$ cat config.mk
export PLATFORM = asap7
export DESIGN_NAME = surf_wb_intercon_flat
export DESIGN_NICKNAME = d
export VERILOG_FILES = /design/src/rtl/surf_wb_intercon_if.sv /design/src/rtl/surf_wb_intercon.sv /design/src/flat_wrapper.sv
export SDC_FILE = /design/constraint.sdc
export NUM_CORES = 1
export LEC_CHECK = 0
export BUFFER_PORTS_ARGS = -buffer_cell BUFx3_ASAP7_75t_R
export CAP_MARGIN = 20
export CORE_AREA = 1 1 15.1 15.3
export CORNER = BC
export DETAILED_ROUTE_END_ITERATION = 8
export DIE_AREA = 0 0 16.1 16.3
export MAX_ROUTING_LAYER = M5
export PLACE_DENSITY_LB_ADDON = 0.12
export SLEW_MARGIN = 20
export SYNTH_ARGS = -nofsm -noshare
export SYNTH_HDL_FRONTEND = slang
export SYNTH_SLANG_ARGS = --single-unit
$ cat constraint.sdc
# times in ps, capacitances in fF
create_clock -name wb_clk_i -period 420 [get_ports wb_clk_i]
set_input_delay 42 -clock wb_clk_i [delete_from_list [all_inputs] [get_ports wb_clk_i]]
set_output_delay 42 -clock wb_clk_i [all_outputs]
set_load 1 [all_outputs]
$ cat src/rtl/surf_wb_intercon_if.sv
// Bus bundle for the SURF WISHBONE interconnect: master-side strobes and
// responses, shared slave-window bus with per-window strobes, and the RFDC window.
// Port summary (directions as seen by the interconnect through modport slave):
//   m_cyc_i/m_stb_i/m_we_i/m_adr_i/m_dat_i/m_sel_i  in   per-master request, flattened
//   m_ack_o/m_err_o/m_dat_o                         out  per-master response, flattened
//   s_cyc_o/s_stb_o                                 out  per-window strobes
//   s_we_o/s_adr_o/s_dat_o/s_sel_o                  out  shared window bus
//   s_ack_i/s_dat_i                                 in   per-window response, flattened
//   rfdc_cyc_o/rfdc_stb_o/rfdc_we_o/rfdc_adr_o/rfdc_dat_o/rfdc_sel_o  out  RFDC request
//   rfdc_ack_i/rfdc_dat_i                           in   RFDC response
// Modport master is the environment view (bus masters plus the slave windows).
interface surf_wb_intercon_if #(
    parameter int NUM_MASTERS     = 2,
    parameter int NUM_SLAVES      = 4,
    parameter int ADDR_BITS       = 22,
    parameter int SLAVE_ADDR_BITS = 12,
    parameter int RFDC_ADDR_BITS  = 17,
    parameter int DATA_BITS       = 32
);
    localparam int SW = DATA_BITS / 8;

    logic [NUM_MASTERS-1:0]           m_cyc_i;
    logic [NUM_MASTERS-1:0]           m_stb_i;
    logic [NUM_MASTERS-1:0]           m_we_i;
    logic [NUM_MASTERS*ADDR_BITS-1:0] m_adr_i;
    logic [NUM_MASTERS*DATA_BITS-1:0] m_dat_i;
    logic [NUM_MASTERS*SW-1:0]        m_sel_i;
    logic [NUM_MASTERS-1:0]           m_ack_o;
    logic [NUM_MASTERS-1:0]           m_err_o;
    logic [NUM_MASTERS*DATA_BITS-1:0] m_dat_o;

    logic [NUM_SLAVES-1:0]            s_cyc_o;
    logic [NUM_SLAVES-1:0]            s_stb_o;
    logic                             s_we_o;
    logic [SLAVE_ADDR_BITS-1:0]       s_adr_o;
    logic [DATA_BITS-1:0]             s_dat_o;
    logic [SW-1:0]                    s_sel_o;
    logic [NUM_SLAVES-1:0]            s_ack_i;
    logic [NUM_SLAVES*DATA_BITS-1:0]  s_dat_i;

    logic                             rfdc_cyc_o;
    logic                             rfdc_stb_o;
    logic                             rfdc_we_o;
    logic [RFDC_ADDR_BITS-1:0]        rfdc_adr_o;
    logic [DATA_BITS-1:0]             rfdc_dat_o;
    logic [SW-1:0]                    rfdc_sel_o;
    logic                             rfdc_ack_i;
    logic [DATA_BITS-1:0]             rfdc_dat_i;

    modport slave (
        input  m_cyc_i, m_stb_i, m_we_i, m_adr_i, m_dat_i, m_sel_i,
        output m_ack_o, m_err_o, m_dat_o,
        output s_cyc_o, s_stb_o, s_we_o, s_adr_o, s_dat_o, s_sel_o,
        input  s_ack_i, s_dat_i,
        output rfdc_cyc_o, rfdc_stb_o, rfdc_we_o, rfdc_adr_o, rfdc_dat_o, rfdc_sel_o,
        input  rfdc_ack_i, rfdc_dat_i
    );

    modport master (
        output m_cyc_i, m_stb_i, m_we_i, m_adr_i, m_dat_i, m_sel_i,
        input  m_ack_o, m_err_o, m_dat_o,
        input  s_cyc_o, s_stb_o, s_we_o, s_adr_o, s_dat_o, s_sel_o,
        output s_ack_i, s_dat_i,
        input  rfdc_cyc_o, rfdc_stb_o, rfdc_we_o, rfdc_adr_o, rfdc_dat_o, rfdc_sel_o,
        output rfdc_ack_i, rfdc_dat_i
    );
endinterface

$ cat src/rtl/surf_wb_intercon.sv
// WISHBONE classic interconnect for the SURF 22-bit register space: round-robin
// arbitration of NUM_MASTERS masters onto NUM_SLAVES 4 kB windows plus the RFDC
// upper half, with unmapped-address error, bus-hang timeout and sticky fault flag.
// Ports: wb_clk_i/wb_rst_i clock and async active-high reset; bus (modport slave)
// carries all master/slave/RFDC signals; grant_o one-hot grant (0 when idle);
// timeout_o sticky timeout flag, cleared by timeout_clr_i (a new timeout wins).
module surf_wb_intercon #(
    parameter int                   NUM_MASTERS     = 2,
    parameter int                   NUM_SLAVES      = 4,
    parameter int                   ADDR_BITS       = 22,
    parameter int                   SLAVE_ADDR_BITS = 12,
    parameter int                   RFDC_ADDR_BITS  = 17,
    parameter int                   DATA_BITS       = 32,
    parameter int                   TIMEOUT         = 255,
    parameter logic [DATA_BITS-1:0] TIMEOUT_DATA    = 32'hDEADBEEF,
    parameter logic [DATA_BITS-1:0] UNMAPPED_DATA   = 32'hBADADD00
) (
    input  logic                   wb_clk_i,
    input  logic                   wb_rst_i,
    surf_wb_intercon_if.slave      bus,
    output logic [NUM_MASTERS-1:0] grant_o,
    output logic                   timeout_o,
    input  logic                   timeout_clr_i
);
    localparam int AW   = ADDR_BITS;
    localparam int DW   = DATA_BITS;
    localparam int SW   = DATA_BITS / 8;
    localparam int IDXW = ADDR_BITS - 1 - SLAVE_ADDR_BITS;
    localparam int PW   = (NUM_MASTERS > 1) ? $clog2(NUM_MASTERS) : 1;
    localparam int CW   = $clog2(TIMEOUT + 1);

    typedef enum logic {IDLE, ACTIVE} state_t;

    state_t                 state_q, state_d;
    logic [NUM_MASTERS-1:0] grant_q, grant_d;
    logic [PW-1:0]          rr_q, rr_d;
    logic [CW-1:0]          cnt_q, cnt_d;
    logic                   unm_q, unm_d;
    logic                   timeout_q, timeout_d;

    logic                   gcyc, gstb, gwe;
    logic [AW-1:0]          gadr;
    logic [DW-1:0]          gdat;
    logic [SW-1:0]          gsel;
    logic                   active, is_rfdc, unmapped;
    logic [IDXW-1:0]        idx;
    logic                   req_stb, tgt_stb, tgt_ack, at_limit, tmo;
    logic [DW-1:0]          tgt_dat, rsp_dat;
    logic                   rsp_ack, rsp_err, unm_ack;
    logic [NUM_MASTERS-1:0] req;
    logic [NUM_MASTERS-1:0] m_ack, m_err;
    logic [NUM_MASTERS*DW-1:0] m_dat;
    logic [NUM_SLAVES-1:0]  s_cyc, s_stb;
    logic                   found;

    // Granted-master mux; grant is one-hot so an OR-reduction suffices.
    always_comb begin
        gcyc = 1'b0;
        gstb = 1'b0;
        gwe  = 1'b0;
        gadr = '0;
        gdat = '0;
        gsel = '0;
        for (int i = 0; i < NUM_MASTERS; i++) begin
            if (grant_q[i]) begin
                gcyc |= bus.m_cyc_i[i];
                gstb |= bus.m_stb_i[i];
                gwe  |= bus.m_we_i[i];
                gadr |= bus.m_adr_i[i*AW +: AW];
                gdat |= bus.m_dat_i[i*DW +: DW];
                gsel |= bus.m_sel_i[i*SW +: SW];
            end
        end
    end

    assign active   = (state_q == ACTIVE);
    assign is_rfdc  = gadr[AW-1];
    assign idx      = gadr[AW-2:SLAVE_ADDR_BITS];
    assign unmapped = !is_rfdc && (idx >= IDXW'(NUM_SLAVES));
    assign req_stb  = active && gcyc && gstb;
    assign tgt_stb  = req_stb && !unmapped;
    assign at_limit = (cnt_q == CW'(TIMEOUT));

    // Target response select and per-window strobe decode.
    always_comb begin
        tgt_ack = 1'b0;
        tgt_dat = '0;
        s_cyc   = '0;
        s_stb   = '0;
        if (is_rfdc) begin
            tgt_ack = bus.rfdc_ack_i;
            tgt_dat = bus.rfdc_dat_i;
        end else begin
            for (int k = 0; k < NUM_SLAVES; k++) begin
                if (idx == IDXW'(k)) begin
                    tgt_ack  = bus.s_ack_i[k];
                    tgt_dat  = bus.s_dat_i[k*DW +: DW];
                    s_cyc[k] = active && gcyc;
                    s_stb[k] = tgt_stb && !at_limit;
                end
            end
        end
    end

    // Timeout only fires if the slave did not ack in that same cycle. The
    // forced-low strobe depends on the count alone so a slave whose ack is
    // combinational on stb cannot form a loop through this block.
    assign tmo     = tgt_stb && at_limit && !tgt_ack;
    assign unm_ack = req_stb && unmapped && unm_q;
    assign rsp_ack = (tgt_stb && tgt_ack) || tmo || unm_ack;
    assign rsp_err = tmo || unm_ack;
    assign rsp_dat = tmo      ? TIMEOUT_DATA :
                     unmapped ? UNMAPPED_DATA : tgt_dat;

    always_comb begin
        m_ack = '0;
        m_err = '0;
        m_dat = '0;
        for (int i = 0; i < NUM_MASTERS; i++) begin
            if (grant_q[i]) begin
                m_ack[i]           = rsp_ack;
                m_err[i]           = rsp_err;
                m_dat[i*DW +: DW]  = rsp_dat;
            end
        end
    end

    assign req = bus.m_cyc_i & bus.m_stb_i;

    // Next-state: arbitration, release, timeout counter and fault flag.
    always_comb begin
        state_d   = state_q;
        grant_d   = grant_q;
        rr_d      = rr_q;
        found     = 1'b0;
        cnt_d     = (tgt_stb && !tgt_ack && !at_limit) ? cnt_q + CW'(1) : '0;
        unm_d     = req_stb && unmapped && !unm_q;
        timeout_d = tmo ? 1'b1 : (timeout_clr_i ? 1'b0 : timeout_q);
        unique case (state_q)
            IDLE: begin
                for (int off = 0; off < NUM_MASTERS; off++) begin
                    for (int i = 0; i < NUM_MASTERS; i++) begin
                        if (!found && req[i] &&
                            i == ((int'(rr_q) + off) % NUM_MASTERS)) begin
                            found      = 1'b1;
                            grant_d    = '0;
                            grant_d[i] = 1'b1;
                            rr_d       = PW'((i + 1) % NUM_MASTERS);
                        end
                    end
                end
                if (found) state_d = ACTIVE;
            end
            ACTIVE: begin
                if (!gcyc) begin
                    state_d = IDLE;
                    grant_d = '0;
                end
            end
            default: state_d = IDLE;
        endcase
    end

    always_ff @(posedge wb_clk_i or posedge wb_rst_i) begin
        if (wb_rst_i) begin
            state_q   <= IDLE;
            grant_q   <= '0;
            rr_q      <= '0;
            cnt_q     <= '0;
            unm_q     <= 1'b0;
            timeout_q <= 1'b0;
        end else begin
            state_q   <= state_d;
            grant_q   <= grant_d;
            rr_q      <= rr_d;
            cnt_q     <= cnt_d;
            unm_q     <= unm_d;
            timeout_q <= timeout_d;
        end
    end

    assign bus.m_ack_o    = m_ack;
    assign bus.m_err_o    = m_err;
    assign bus.m_dat_o    = m_dat;
    assign bus.s_cyc_o    = s_cyc;
    assign bus.s_stb_o    = s_stb;
    assign bus.s_we_o     = gwe;
    assign bus.s_adr_o    = gadr[SLAVE_ADDR_BITS-1:0];
    assign bus.s_dat_o    = gdat;
    assign bus.s_sel_o    = gsel;
    assign bus.rfdc_cyc_o = active && gcyc && is_rfdc;
    assign bus.rfdc_stb_o = tgt_stb && !at_limit && is_rfdc;
    assign bus.rfdc_we_o  = gwe;
    assign bus.rfdc_adr_o = gadr[RFDC_ADDR_BITS-1:0];
    assign bus.rfdc_dat_o = gdat;
    assign bus.rfdc_sel_o = gsel;
    assign grant_o        = grant_q;
    assign timeout_o      = timeout_q;
endmodule

$ cat src/flat_wrapper.sv
// flat-port wrapper written by rule: the top's interface ports become plain ports
module surf_wb_intercon_flat 
#(
    parameter int                   NUM_MASTERS     = 2,
    parameter int                   NUM_SLAVES      = 4,
    parameter int                   ADDR_BITS       = 22,
    parameter int                   SLAVE_ADDR_BITS = 12,
    parameter int                   RFDC_ADDR_BITS  = 17,
    parameter int                   DATA_BITS       = 32,
    parameter int                   TIMEOUT         = 255,
    parameter logic [DATA_BITS-1:0] TIMEOUT_DATA    = 32'hDEADBEEF,
    parameter logic [DATA_BITS-1:0] UNMAPPED_DATA   = 32'hBADADD00
)
  (wb_clk_i, wb_rst_i, grant_o, timeout_o, timeout_clr_i, bus_m_cyc_i, bus_m_stb_i, bus_m_we_i, bus_m_adr_i, bus_m_dat_i, bus_m_sel_i, bus_m_ack_o, bus_m_err_o, bus_m_dat_o, bus_s_cyc_o, bus_s_stb_o, bus_s_we_o, bus_s_adr_o, bus_s_dat_o, bus_s_sel_o, bus_s_ack_i, bus_s_dat_i, bus_rfdc_cyc_o, bus_rfdc_stb_o, bus_rfdc_we_o, bus_rfdc_adr_o, bus_rfdc_dat_o, bus_rfdc_sel_o, bus_rfdc_ack_i, bus_rfdc_dat_i);
  surf_wb_intercon_if #(.NUM_MASTERS(NUM_MASTERS), .NUM_SLAVES(NUM_SLAVES), .ADDR_BITS(ADDR_BITS), .SLAVE_ADDR_BITS(SLAVE_ADDR_BITS), .RFDC_ADDR_BITS(RFDC_ADDR_BITS), .DATA_BITS(DATA_BITS)) bus_i ();
  input  logic wb_clk_i;
  input  logic wb_rst_i;
  output logic [NUM_MASTERS-1:0] grant_o;
  output logic timeout_o;
  input  logic timeout_clr_i;
  input wire logic [$bits(bus_i.m_cyc_i)-1:0] bus_m_cyc_i;
  input wire logic [$bits(bus_i.m_stb_i)-1:0] bus_m_stb_i;
  input wire logic [$bits(bus_i.m_we_i)-1:0] bus_m_we_i;
  input wire logic [$bits(bus_i.m_adr_i)-1:0] bus_m_adr_i;
  input wire logic [$bits(bus_i.m_dat_i)-1:0] bus_m_dat_i;
  input wire logic [$bits(bus_i.m_sel_i)-1:0] bus_m_sel_i;
  output wire logic [$bits(bus_i.m_ack_o)-1:0] bus_m_ack_o;
  output wire logic [$bits(bus_i.m_err_o)-1:0] bus_m_err_o;
  output wire logic [$bits(bus_i.m_dat_o)-1:0] bus_m_dat_o;
  output wire logic [$bits(bus_i.s_cyc_o)-1:0] bus_s_cyc_o;
  output wire logic [$bits(bus_i.s_stb_o)-1:0] bus_s_stb_o;
  output wire logic [$bits(bus_i.s_we_o)-1:0] bus_s_we_o;
  output wire logic [$bits(bus_i.s_adr_o)-1:0] bus_s_adr_o;
  output wire logic [$bits(bus_i.s_dat_o)-1:0] bus_s_dat_o;
  output wire logic [$bits(bus_i.s_sel_o)-1:0] bus_s_sel_o;
  input wire logic [$bits(bus_i.s_ack_i)-1:0] bus_s_ack_i;
  input wire logic [$bits(bus_i.s_dat_i)-1:0] bus_s_dat_i;
  output wire logic [$bits(bus_i.rfdc_cyc_o)-1:0] bus_rfdc_cyc_o;
  output wire logic [$bits(bus_i.rfdc_stb_o)-1:0] bus_rfdc_stb_o;
  output wire logic [$bits(bus_i.rfdc_we_o)-1:0] bus_rfdc_we_o;
  output wire logic [$bits(bus_i.rfdc_adr_o)-1:0] bus_rfdc_adr_o;
  output wire logic [$bits(bus_i.rfdc_dat_o)-1:0] bus_rfdc_dat_o;
  output wire logic [$bits(bus_i.rfdc_sel_o)-1:0] bus_rfdc_sel_o;
  input wire logic [$bits(bus_i.rfdc_ack_i)-1:0] bus_rfdc_ack_i;
  input wire logic [$bits(bus_i.rfdc_dat_i)-1:0] bus_rfdc_dat_i;
  assign bus_i.m_cyc_i = bus_m_cyc_i;
  assign bus_i.m_stb_i = bus_m_stb_i;
  assign bus_i.m_we_i = bus_m_we_i;
  assign bus_i.m_adr_i = bus_m_adr_i;
  assign bus_i.m_dat_i = bus_m_dat_i;
  assign bus_i.m_sel_i = bus_m_sel_i;
  assign bus_m_ack_o = bus_i.m_ack_o;
  assign bus_m_err_o = bus_i.m_err_o;
  assign bus_m_dat_o = bus_i.m_dat_o;
  assign bus_s_cyc_o = bus_i.s_cyc_o;
  assign bus_s_stb_o = bus_i.s_stb_o;
  assign bus_s_we_o = bus_i.s_we_o;
  assign bus_s_adr_o = bus_i.s_adr_o;
  assign bus_s_dat_o = bus_i.s_dat_o;
  assign bus_s_sel_o = bus_i.s_sel_o;
  assign bus_i.s_ack_i = bus_s_ack_i;
  assign bus_i.s_dat_i = bus_s_dat_i;
  assign bus_rfdc_cyc_o = bus_i.rfdc_cyc_o;
  assign bus_rfdc_stb_o = bus_i.rfdc_stb_o;
  assign bus_rfdc_we_o = bus_i.rfdc_we_o;
  assign bus_rfdc_adr_o = bus_i.rfdc_adr_o;
  assign bus_rfdc_dat_o = bus_i.rfdc_dat_o;
  assign bus_rfdc_sel_o = bus_i.rfdc_sel_o;
  assign bus_i.rfdc_ack_i = bus_rfdc_ack_i;
  assign bus_i.rfdc_dat_i = bus_rfdc_dat_i;
  surf_wb_intercon #(.NUM_MASTERS(NUM_MASTERS), .NUM_SLAVES(NUM_SLAVES), .ADDR_BITS(ADDR_BITS), .SLAVE_ADDR_BITS(SLAVE_ADDR_BITS), .RFDC_ADDR_BITS(RFDC_ADDR_BITS), .DATA_BITS(DATA_BITS), .TIMEOUT(TIMEOUT), .TIMEOUT_DATA(TIMEOUT_DATA), .UNMAPPED_DATA(UNMAPPED_DATA)) u_core (.wb_clk_i(wb_clk_i), .wb_rst_i(wb_rst_i), .bus(bus_i), .grant_o(grant_o), .timeout_o(timeout_o), .timeout_clr_i(timeout_clr_i));
endmodule
==> qor.tcl, run 1 <==
set qor(avgSynthCellArea_sq_um) 0.1180
set qor(critical_path_top_delay_cell) {DFFASRHQNx1}
set qor(fmax_mhz) 2482
set qor(critPathArrivalTime_ps) 361
set qor(worst_vdd_ir_uv) 3716
set qor(regToRegSetupSlack_ps) 119
set qor(clk_latency_ps) 36
set qor(postSynthRegisterBits) 14
set qor(std_cell_rows) 52
set qor(antennaDiodeCount) 0
set qor(synthesis.yosys.warnings) 1
set qor(cts_hold_repair.buffers) 0
set qor(worstSetupPathType) {reg2out}
set qor(grt_overflow) 0
set qor(worst_pin_slew_ps) 111.2
set qor(p_int_w) 0.0007766
set qor(via_count_of_the_first_global_routing_pass) 6610
set qor(p_per_area_nw_per_um2) 15160
set qor(worst_setup_hold_path_clk_slew_ps) 13
set qor(seq_area_frac_synth_pct) 10.31
set qor(r2r_cells) 9
set qor(timing.final.setup_violations) 0
set qor(grt_pass1_wl_um) 4089
set qor(die-area_sq_um) 262.4
set qor(cts_repair_resize_count) 0
set qor(placeableCoreArea_sq_um) 197.1
set qor(dp_slack_ps) 50.65
set qor(clock_tree_sinks) 14
set qor(totalWireLength_um) 2920
set qor(finish.net_count) 1131
set qor(drt.antenna.violating_nets) 0
set qor(run_status) {finished, final reports clean}
set qor(drt_first_iter_violations) 126
set qor(port-buffer-count) 473
set qor(tritoncts) {done}
set qor(dpl.cell_count) 940
set qor(syn2layout_area_growth_pct) 75.63
set qor(timing.final.ws_setup_ps) 17.13
set qor(grt_start_max_net_pins) 47
set qor(dpl.hpwl_um) 2447
set qor(numCtsBuffers) 3
set qor(timing.critical_path.slowest_cell_delay_ps) 49
set qor(critical_path.startpoint) {u_core.grant_o[1]}
set qor(non_filler_instance_count_after_layout) 944
set qor(netlist_instances) 436
set qor(worstReg2RegStart) {u_core.grant_o[0]}
set qor(timing.rr.end) {u_core.timeout_o}
set qor(critPathCaptureType) {output port}
set qor(fin_crit_sh_pct) 95.92
set qor(initial_core_util_pct) 26.10
set qor(power.switching_w) 0.0005935
set qor(power.sequential.fraction_pct) 3.6
set qor(gp_congestion) 0.6969
set qor(report.final.slew_viol_count) 0
set qor(clockRootBuffer) {BUFx4}
set qor(slew-limit-headroom_pct) 65.24
set qor(fin_skew_ps) 1.221
set qor(switching_share_pct) 43.32
set qor(critical_path.cell_chain) {INVx3 -> AOI22x1 -> AND3x1 -> BUFx3 -> AND2x2 -> AO222x2 -> OAI22x1 -> NOR3x1 -> BUFx3}
set qor(die-width_um) 16.10
set qor(clock_tree.buffer_depth) 2
set qor(p_leak_nw) 56.60
set qor(cts_setup_buffers) 0
set qor(worst_hold_path_type) {in2reg}
set qor(finalHoldViolCount) 0
set qor(avgRoutedWirePerCell_um) 3.093
set qor(crit_required_ps) 378
set qor(pin_count) 474
set qor(critical-path-top-cell-by-count) {BUFx3}
set qor(sum_of_negative_setup_slack_ps) 0
set qor(cap_viol_max_count) 0
set qor(routed-via-count) 6989
set qor(mappedNetlistArea_sq_um) 51.45
set qor(rsz0062_at_grt) {false}
set qor(post-route-cell-area_sq_um) 90.37
set qor(detail_route.first_pass.iterations) 4
set qor(drt-vias-per-instance) 7.404
set qor(endpoint) {bus_m_dat_o[46]}
set qor(critical_path_source_type) {register}
set qor(htreeDepth) 1
set qor(fin_crit_ps) 402.9
set qor(dpl-instance-area_sq_um) 89.87
set qor(comb_power_share_pct) 93.2
set qor(drc) 0
set qor(clkPwrFrac_pct) 3.2
set qor(synthDistinctLibCells) 37
set qor(grt_usage_pct) 16.28
set qor(die_height_um) 16.30
set qor(maximum_net_fanout_on_the_critical_path) 45
set qor(final_layout_size_suffix_gt1_share_pct) 72.50
worst max-delay path, delay by kind of cell, from the launching register on:
family / cells / cell delay [ps]
flip-flops: 1 / 49
buffers and inverters: 3 / 80
AND/OR/NAND/NOR: 3 / 96
AO/OA/AOI/OAI: 3 / 88
stage by stage:
stage	utilization, %	power (W)	hold slack, ps
finish	45.84	0.001370	19.18
detailed placement	45.59	0.001328	46.01
floorplan	-	0.0008550	43.78
CTS	45.84	0.001376	18.64
global route	45.84	0.001420	18.74
global placement	45.59	0.001329	44.88
layout by cell type (no fill, tap or decap), types with 6 or more instances in the layout:
master	instances
OR3x1	9
NOR3x1	16
BUFx3	484
NAND2x1	10
AO221x1	26
AOI22x1	6
AND3x1	19
TIEHIx1	14
AO32x1	26
AO222x2	6
INVx1	7
OA22x2	24
AO22x1	56
OAI22x1	9
OA21x2	56
AND2x2	15
AO21x1	8
DFFASRHQNx1	14
power groups by stage:
stage | sequential (W) | clock (W) | combinational (W)
finish | 0.0000499 | 0.0000436 | 0.00128
global route | 0.0000505 | 0.0000461 | 0.00132
CTS | 0.0000500 | 0.0000444 | 0.00128
detailed placement | 0.0000508 | 0 | 0.00128
global placement | 0.0000504 | 0 | 0.00128
floorplan | 0.0000486 | 0 | 0.000806
cell usage after synthesis, drive strengths merged:
cell type | number | area, sq um
OA31 | 1 | 0.2187
OA21 | 56 | 5.715
AND2 | 16 | 1.458
AO221 | 26 | 3.791
AO32 | 26 | 3.033
NAND3 | 1 | 0.1604
OR3 | 11 | 0.9914
AOI21 | 1 | 0.1166
AO31 | 1 | 0.2333
XOR2 | 3 | 0.4811
OR2 | 4 | 0.3499
OAI21 | 3 | 0.3499
TIEHI | 1 | 0.04374
AND4 | 2 | 0.2041
OA22 | 24 | 3.499
DFFASRHQN | 14 | 5.307
INV | 10 | 0.5103
NOR3 | 16 | 2.566
BUF | 98 | 7.669
OAI22 | 9 | 1.312
AOI22 | 6 | 0.8748
AO21 | 8 | 0.6998
OA211 | 1 | 0.1166
AND3 | 20 | 1.750
AO222 | 6 | 1.050
AO22 | 56 | 7.348
NAND2 | 10 | 0.8748
AO211 | 1 | 0.2333
NOR2 | 5 | 0.4957
worst min-delay path by stage:
stage / end / from / cells past startpoint / slack, ps
floorplan: u_core.unm_q / u_core.unm_q / 1 / 44
global placement: u_core.unm_q / u_core.unm_q / 1 / 45
detailed placement: u_core.unm_q / u_core.unm_q / 1 / 46
CTS: u_core.timeout_o / timeout_clr_i / 3 / 19
global route: u_core.timeout_o / timeout_clr_i / 3 / 19
finish: u_core.timeout_o / timeout_clr_i / 3 / 19
flip-flops by register name, summed over array words and instances, names as in the netlist:
signal            flops
u_core.rr_q           1
u_core.cnt_q          8
u_core.timeout_o      1
u_core.unm_q          1
u_core.active         1
u_core.grant_o        2
cell families after synthesis:
logic type / after synthesis / share of synthesized area [%]
AO/OA/AOI/OAI: 225 / 55.57
buffers and inverters: 108 / 15.90
AND/OR/NAND/NOR: 85 / 17.20
flip-flops: 14 / 10.31
XOR/XNOR: 3 / 0.9351
other: 1 / 0.08501
layout make-up:
cell class | instances | area (sq um)
Fill cell | 1015 | 106.8
Timing Repair Buffer | 485 | 42.49
Multi-Input combinational cell | 313 | 37.94
Sequential cell | 14 | 5.307
Tap cell | 104 | 3.033
Tie cell | 14 | 0.6124
Inverter | 10 | 0.5103
Clock buffer | 4 | 0.4811
metal layers:
| metal | GRT usage [%] | vias to the layer above | wire (um) |
|---|---|---|---|
| M2 | 25.00 | 3489 | 967 |
| M4 | 6.862 | 277 | 423 |
| M5 | 6.665 | 0 | 323 |
| M3 | 23.24 | 733 | 1206 |
| M6 | - | 0 | 0 |
| M7 | - | - | 0 |
| M1 | - | 2490 | - |
(Power assumes the default switching activity.)
==> run 2: changes to the inputs <==
- GPL_TIMING_DRIVEN: not set -> 0
==> qor.tcl, run 2 (synthesized netlist as in run 1, its figures left out) <==
set qor(run_status) {finished, final reports clean}
set qor(critPathCaptureType) {output port}
set qor(cap_viol_max_count) 0
set qor(commonest_non_fill_non_tap_cell_in_the_layout) {BUFx3}
set qor(clockRootBuffer) {BUFx4}
set qor(cts_setup_buffers) 0
set qor(fmax_mhz) 2779
set qor(finalHoldViolCount) 0
set qor(avgRoutedWirePerCell_um) 2.927
set qor(wirelength_m2_um) 1043
set qor(pin_count) 474
set qor(worst_hold_path_type) {in2reg}
set qor(largest_reg_flops) 8
set qor(std_cell_rows) 52
set qor(fin_crit_sh_pct) 85.67
set qor(cts_repair_resize_count) 0
set qor(numCtsBuffers) 3
set qor(sum_of_negative_setup_slack_ps) 0
set qor(slew-limit-headroom_pct) 73.71
set qor(clock_tree_sinks) 14
set qor(largest_register) {u_core.cnt_q}
set qor(p_int_w) 0.0008596
set qor(timing.final.setup_violations) 0
set qor(finish.net_count) 1217
set qor(clock_tree.buffer_depth) 2
set qor(comb_power_share_pct) 94.6
set qor(clkPwrFrac_pct) 2.1
set qor(clk_latency_ps) 36
set qor(syn2layout_area_growth_pct) 88.01
set qor(grt_overflow) 0
set qor(worstReg2RegStart) {u_core.cnt_q[0]}
set qor(drt_first_iter_violations) 133
set qor(final.fill_count) 1100
set qor(crit_required_ps) 378
set qor(final_cell_mix) {476 x BUFx3, 90 x BUFx2, 56 x AO22x1, 56 x OA21x2}
set qor(worstSetupPathType) {reg2out}
set qor(rsz0062_at_grt) {false}
set qor(p_leak_nw) 60.89
set qor(fin_skew_ps) 1.335
set qor(drc) 0
set qor(placeableCoreArea_sq_um) 197.1
set qor(drt-vias-per-instance) 7.035
set qor(worst_setup_hold_path_clk_slew_ps) 12
set qor(grt_pass1_wl_um) 4243
set qor(dpl.hpwl_um) 2612
set qor(dp_slack_ps) 101.4
set qor(antennaDiodeCount) 0
set qor(critPathArrivalTime_ps) 318
set qor(non_filler_instance_count_after_layout) 1029
set qor(critical_path_source_type) {register}
set qor(m3RoutedLength_um) 1193
set qor(timing.final.ws_setup_ps) 60.17
set qor(report.final.slew_viol_count) 0
set qor(port-buffer-count) 473
set qor(htreeDepth) 1
set qor(cts_hold_repair.buffers) 0
set qor(drt.antenna.violating_nets) 0
set qor(power.switching_w) 0.0006309
set qor(critical_path.startpoint) {u_core.grant_o[0]}
set qor(grt_start_max_net_pins) 15
set qor(final_layout_size_suffix_gt1_share_pct) 74.92
set qor(totalWireLength_um) 3012
set qor(via_count_of_the_first_global_routing_pass) 6764
set qor(wl_m4_um) 438
set qor(die_height_um) 16.30
set qor(die-area_sq_um) 262.4
set qor(dpl.cell_count) 1026
set qor(worst_vdd_ir_uv) 3327
set qor(topRoutingLayerUsed) {M5}
set qor(detail_route.first_pass.iterations) 4
set qor(power.sequential.fraction_pct) 3.2
set qor(grt_usage_pct) 17.01
set qor(initial_core_util_pct) 26.10
set qor(switching_share_pct) 42.33
set qor(maximum_net_fanout_on_the_critical_path) 10
set qor(p_per_area_nw_per_um2) 15410
set qor(routed-via-count) 7239
set qor(die-width_um) 16.10
set qor(worst_pin_slew_ps) 84.12
set qor(startpoint_of_the_tightest_hold_check_path) {timeout_clr_i}
set qor(tritoncts) {done}
set qor(fin_crit_ps) 359.8
set qor(gp_congestion) 0.6679
-- run 2: cell types whose count changed in the layout (fill, tap and decap cells not counted), sizes merged --
cell  before  now
BUF      489  574
-- run 2: routing by layer --
| layer | track usage [%] | vias up |
|---|---|---|
| M1 | - | 2661 |
| M6 | - | 0 |
| M7 | - | - |
| M5 | 6.805 | 0 |
| M3 | 23.44 | 722 |
| M2 | 27.04 | 3579 |
| M4 | 7.337 | 277 |
-- run 2: final cells by class --
type | count | area (sq um) | share of cell area, %
flip-flops and latches | 14 | 5.307 | 5.486
multi-input cells | 313 | 37.92 | 39.20
plain buffers | 98 | 7.669 | 7.928
clock buffers | 3 | 0.3062 | 0.3165
well taps | 104 | 3.033 | 3.135
repair buffers | 473 | 41.38 | 42.77
inverters | 10 | 0.5103 | 0.5275
tie cells | 14 | 0.6124 | 0.6330
-- run 2: final timing paths --
| kind | to | slack, ps | cells after the start |
|---|---|---|---|
| worst max register to register | u_core.timeout_o | 167 | 8 |
| min in group asynchronous | u_core.rr_q | 21 | 2 |
| worst min register to register | u_core.unm_q | 46 | 1 |
| worst min-delay path | u_core.timeout_o | 20 | 3 |
| max in group asynchronous | u_core.cnt_q[1] | 383 | 2 |
| worst max-delay path | bus_m_dat_o[42] | 60 | 10 |
-- run 2: critical path, stage by stage (launching register included) --
cell and delay [ps]:
DFFASRHQNx1 42, BUFx6f 20, INVx3 15, AOI22x1 24
AND3x1 39, BUFx2 30, BUFx2 28, OAI22x1 14
BUFx2 27, OA21x2 21, BUFx3 13
-- run 2: power groups by stage --
stage | Combinational [W] | Clock [W] | Sequential, W
6_report | 0.00141 | 0.0000318 | 0.0000481
5_1_grt | 0.00147 | 0.0000336 | 0.0000486
4_1_cts | 0.00142 | 0.0000322 | 0.0000482
3_5_place_dp | 0.00142 | 0 | 0.0000491
3_3_place_gp | 0.00142 | 0 | 0.0000488
2_1_floorplan | 0.000806 | 0 | 0.0000486
-- run 2: per-stage QoR --
stage                     util (%)   power, W  cell area, sq um  hold WS [ps]
after floorplan                  -  0.0008550             52.02         43.78
after global placement       48.92   0.001469             96.43         44.77
after detailed placement     48.92   0.001465             96.43         45.63
after CTS                    49.08   0.001500             96.74         19.22
after global routing         49.08   0.001548             96.74         19.61
final                        49.08   0.001491             96.74         19.65
==> run 3: changes to the inputs <==
- CORE_AREA: 1 1 15.1 15.3 -> 1 1 15.2 15.4
- DIE_AREA: 0 0 16.1 16.3 -> 0 0 16.2 16.4
- clock period: 420 -> 310 ps (I/O delays scaled with it)
==> qor.tcl, run 3 (synthesized netlist as in run 1, its figures left out) <==
set qor(htreeDepth) 1
set qor(largest_register) {u_core.cnt_q}
set qor(dpl.hpwl_um) 2674
set qor(placeableCoreArea_sq_um) 202.5
set qor(power.switching_w) 0.0008945
set qor(report.final.slew_viol_count) 0
set qor(worst_hold_path_type) {in2reg}
set qor(drt_first_iter_violations) 175
set qor(grt_pass1_wl_um) 4310
set qor(initial_core_util_pct) 25.41
set qor(via_count_of_the_first_global_routing_pass) 6783
set qor(startpoint_of_the_tightest_hold_check_path) {timeout_clr_i}
set qor(fin_worst_hold_slack_ps) 7.808
set qor(die-area_sq_um) 265.7
set qor(critical_path_top_delay_cell) {DFFASRHQNx1}
set qor(timing.rr.end) {u_core.timeout_o}
set qor(dpl.cell_count) 1028
set qor(worstReg2RegStart) {u_core.cnt_q[2]}
set qor(finish.net_count) 1244
set qor(largest_reg_flops) 8
set qor(routed-via-count) 7382
set qor(critical-path-top-cell-by-count) {BUFx6f}
set qor(die-width_um) 16.20
set qor(switching_share_pct) 41.82
set qor(crit_family) {buffers and inverters}
set qor(drt-vias-per-instance) 6.977
set qor(final_layout_size_suffix_gt1_share_pct) 76.47
set qor(clockRootBuffer) {BUFx4}
set qor(die_height_um) 16.40
set qor(timing.final.ws_setup_ps) -0.2046
set qor(fin_crit_ps) 310.2
set qor(commonest_non_fill_non_tap_cell_in_the_layout) {BUFx3}
set qor(critical_path.cell_chain) {BUFx6f -> INVx8 -> AOI22x1 -> INVx2 -> AND3x1 -> OA21x2 -> OA31x2 -> NOR2x2 -> BUFx6f -> BUFx6f -> OA21x2 -> BUFx6f}
set qor(drt.antenna.violating_nets) 0
set qor(run_status) {complete, but fails checks}
set qor(drc) 0
set qor(worst_hold_path.endpoint) {u_core.timeout_o}
set qor(comb_power_share_pct) 94.9
set qor(p_int_w) 0.001245
set qor(antennaDiodeCount) 0
set qor(final_cell_mix) {500 x BUFx3, 77 x BUFx2, 56 x OA21x2, 53 x AO22x1}
set qor(clock_tree.buffer_depth) 2
set qor(wirelength_m2_um) 1045
set qor(rsz0062_at_grt) {true}
set qor(non_filler_instance_count_after_layout) 1058
set qor(m3RoutedLength_um) 1311
set qor(clkPwrFrac_pct) 2.0
set qor(final.fill_count) 1188
set qor(syn2layout_area_growth_pct) 96.26
set qor(totalWireLength_um) 3136
set qor(power.sequential.fraction_pct) 3.0
set qor(clock_tree_sinks) 14
set qor(worst_vdd_ir_uv) 3779
set qor(finalHoldViolCount) 0
set qor(worstSetupPathType) {reg2out}
set qor(grt_usage_pct) 17.26
set qor(p_per_area_nw_per_um2) 21180
set qor(pin_count) 474
set qor(timing.critical_path.buf_inv) 6
set qor(worst_pin_slew_ps) 86.62
set qor(maximum_net_fanout_on_the_critical_path) 7
set qor(dp_slack_ps) 1.474
set qor(numCtsBuffers) 3
set qor(std_cell_rows) 53
set qor(gp_congestion) 0.6940
set qor(grt_overflow) 0
set qor(clk_latency_ps) 36
set qor(tritoncts) {done}
set qor(critPathArrivalTime_ps) 279
set qor(grt_start_max_net_pins) 20
set qor(timing.critical_path.slowest_cell_delay_ps) 42
set qor(fin_skew_ps) 1.552
set qor(fmax_mhz) 3224
set qor(port-buffer-count) 473
set qor(fin_util_pct) 49.88
set qor(timing.final.setup_violations) 3
set qor(crit_required_ps) 279
set qor(wl_m4_um) 436
set qor(critPathCaptureType) {output port}
set qor(min_path_cells) 3
set qor(cap_viol_max_count) 0
set qor(detail_route.first_pass.iterations) 4
set qor(fin_crit_sh_pct) 100.1
set qor(slew-limit-headroom_pct) 72.93
set qor(critical_path_source_type) {register}
set qor(avgRoutedWirePerCell_um) 2.964
set qor(violations) {negative setup slack}
set qor(worst_setup_hold_path_clk_slew_ps) 13
set qor(p_leak_nw) 65.99
set qor(power.total_w) 0.002139
set qor(r2r_cells) 9
set qor(regToRegSetupSlack_ps) 75
-- run 3: cell count changes in the layout (fill, tap and decap cells not counted), sizes merged --
cell	change
BUF	+27
-- run 3: area by class of cell --
class                      instances  area [sq um]  area share, %
buffer                            97         8.325          8.244
clock buffer                       3        0.3062         0.3032
inverter                          10        0.6269         0.6208
multi-input combinational        313         38.42          38.05
sequential                        14         5.307          5.256
tap                              106         3.091          3.061
tie                               14        0.6124         0.6064
timing repair buffer             501         44.29          43.86
-- run 3: worst register-to-register path: cells and delay by family (launching register included) --
kind | cells | stage delay, ps
AOI/OAI and AO/OA | 1 | 11
buffers and inverters | 2 | 33
DFF | 1 | 47
and+or+nand+nor | 6 | 133
-- run 3: how the worst max path moves through the flow --
stage,cells past startpoint,end,from
after global placement,10,bus_m_dat_o[57],u_core.grant_o[1]
after floorplan,9,bus_m_dat_o[14],u_core.cnt_q[0]
after detailed placement,10,bus_m_dat_o[57],u_core.grant_o[1]
final,12,bus_m_ack_o[1],u_core.grant_o[1]
after global routing,12,bus_m_dat_o[32],u_core.grant_o[1]
after CTS,10,bus_m_dat_o[8],u_core.grant_o[1]
-- run 3: power by group through the flow --
| stage | registers [W] | clock network, W | logic (W) |
|---|---|---|---|
| 6_report | 0.0000646 | 0.0000438 | 0.00203 |
| 5_1_grt | 0.0000651 | 0.0000470 | 0.00210 |
| 4_1_cts | 0.0000647 | 0.0000444 | 0.00198 |
| 3_5_place_dp | 0.0000662 | 0 | 0.00192 |
| 3_3_place_gp | 0.0000661 | 0 | 0.00193 |
| 2_1_floorplan | 0.0000658 | 0 | 0.00109 |
-- run 3: metrics by stage --
| step | setup TNS [ps] | cell area [sq um] |
|---|---|---|
| finish | -0.5363 | 101.0 |
| global route | -310.3 | 101.0 |
| CTS | -0.2462 | 99.04 |
| detailed placement | 0 | 96.49 |
| global placement | 0 | 96.49 |
| floorplan | 0 | 52.02 |
-- run 3: per-layer routing --
metal | share of wire [%] | GRT usage, %
M5 | 11 | 6.795
M7 | 0 | -
M2 | 33 | 26.26
M3 | 42 | 25.15
M4 | 14 | 7.162
M6 | 0 | -
-- run 3: what timing repair did --
action / 4_1_cts / 5_1_grt
gates resized for setup: 30 / 23
hold buffers: 0 / 0
hold endpoints to repair: 0 / 0
setup endpoints to repair: 74 / 67
setup buffers: 17 / 9
gates cloned: 0 / 2
pin swaps: 18 / 23
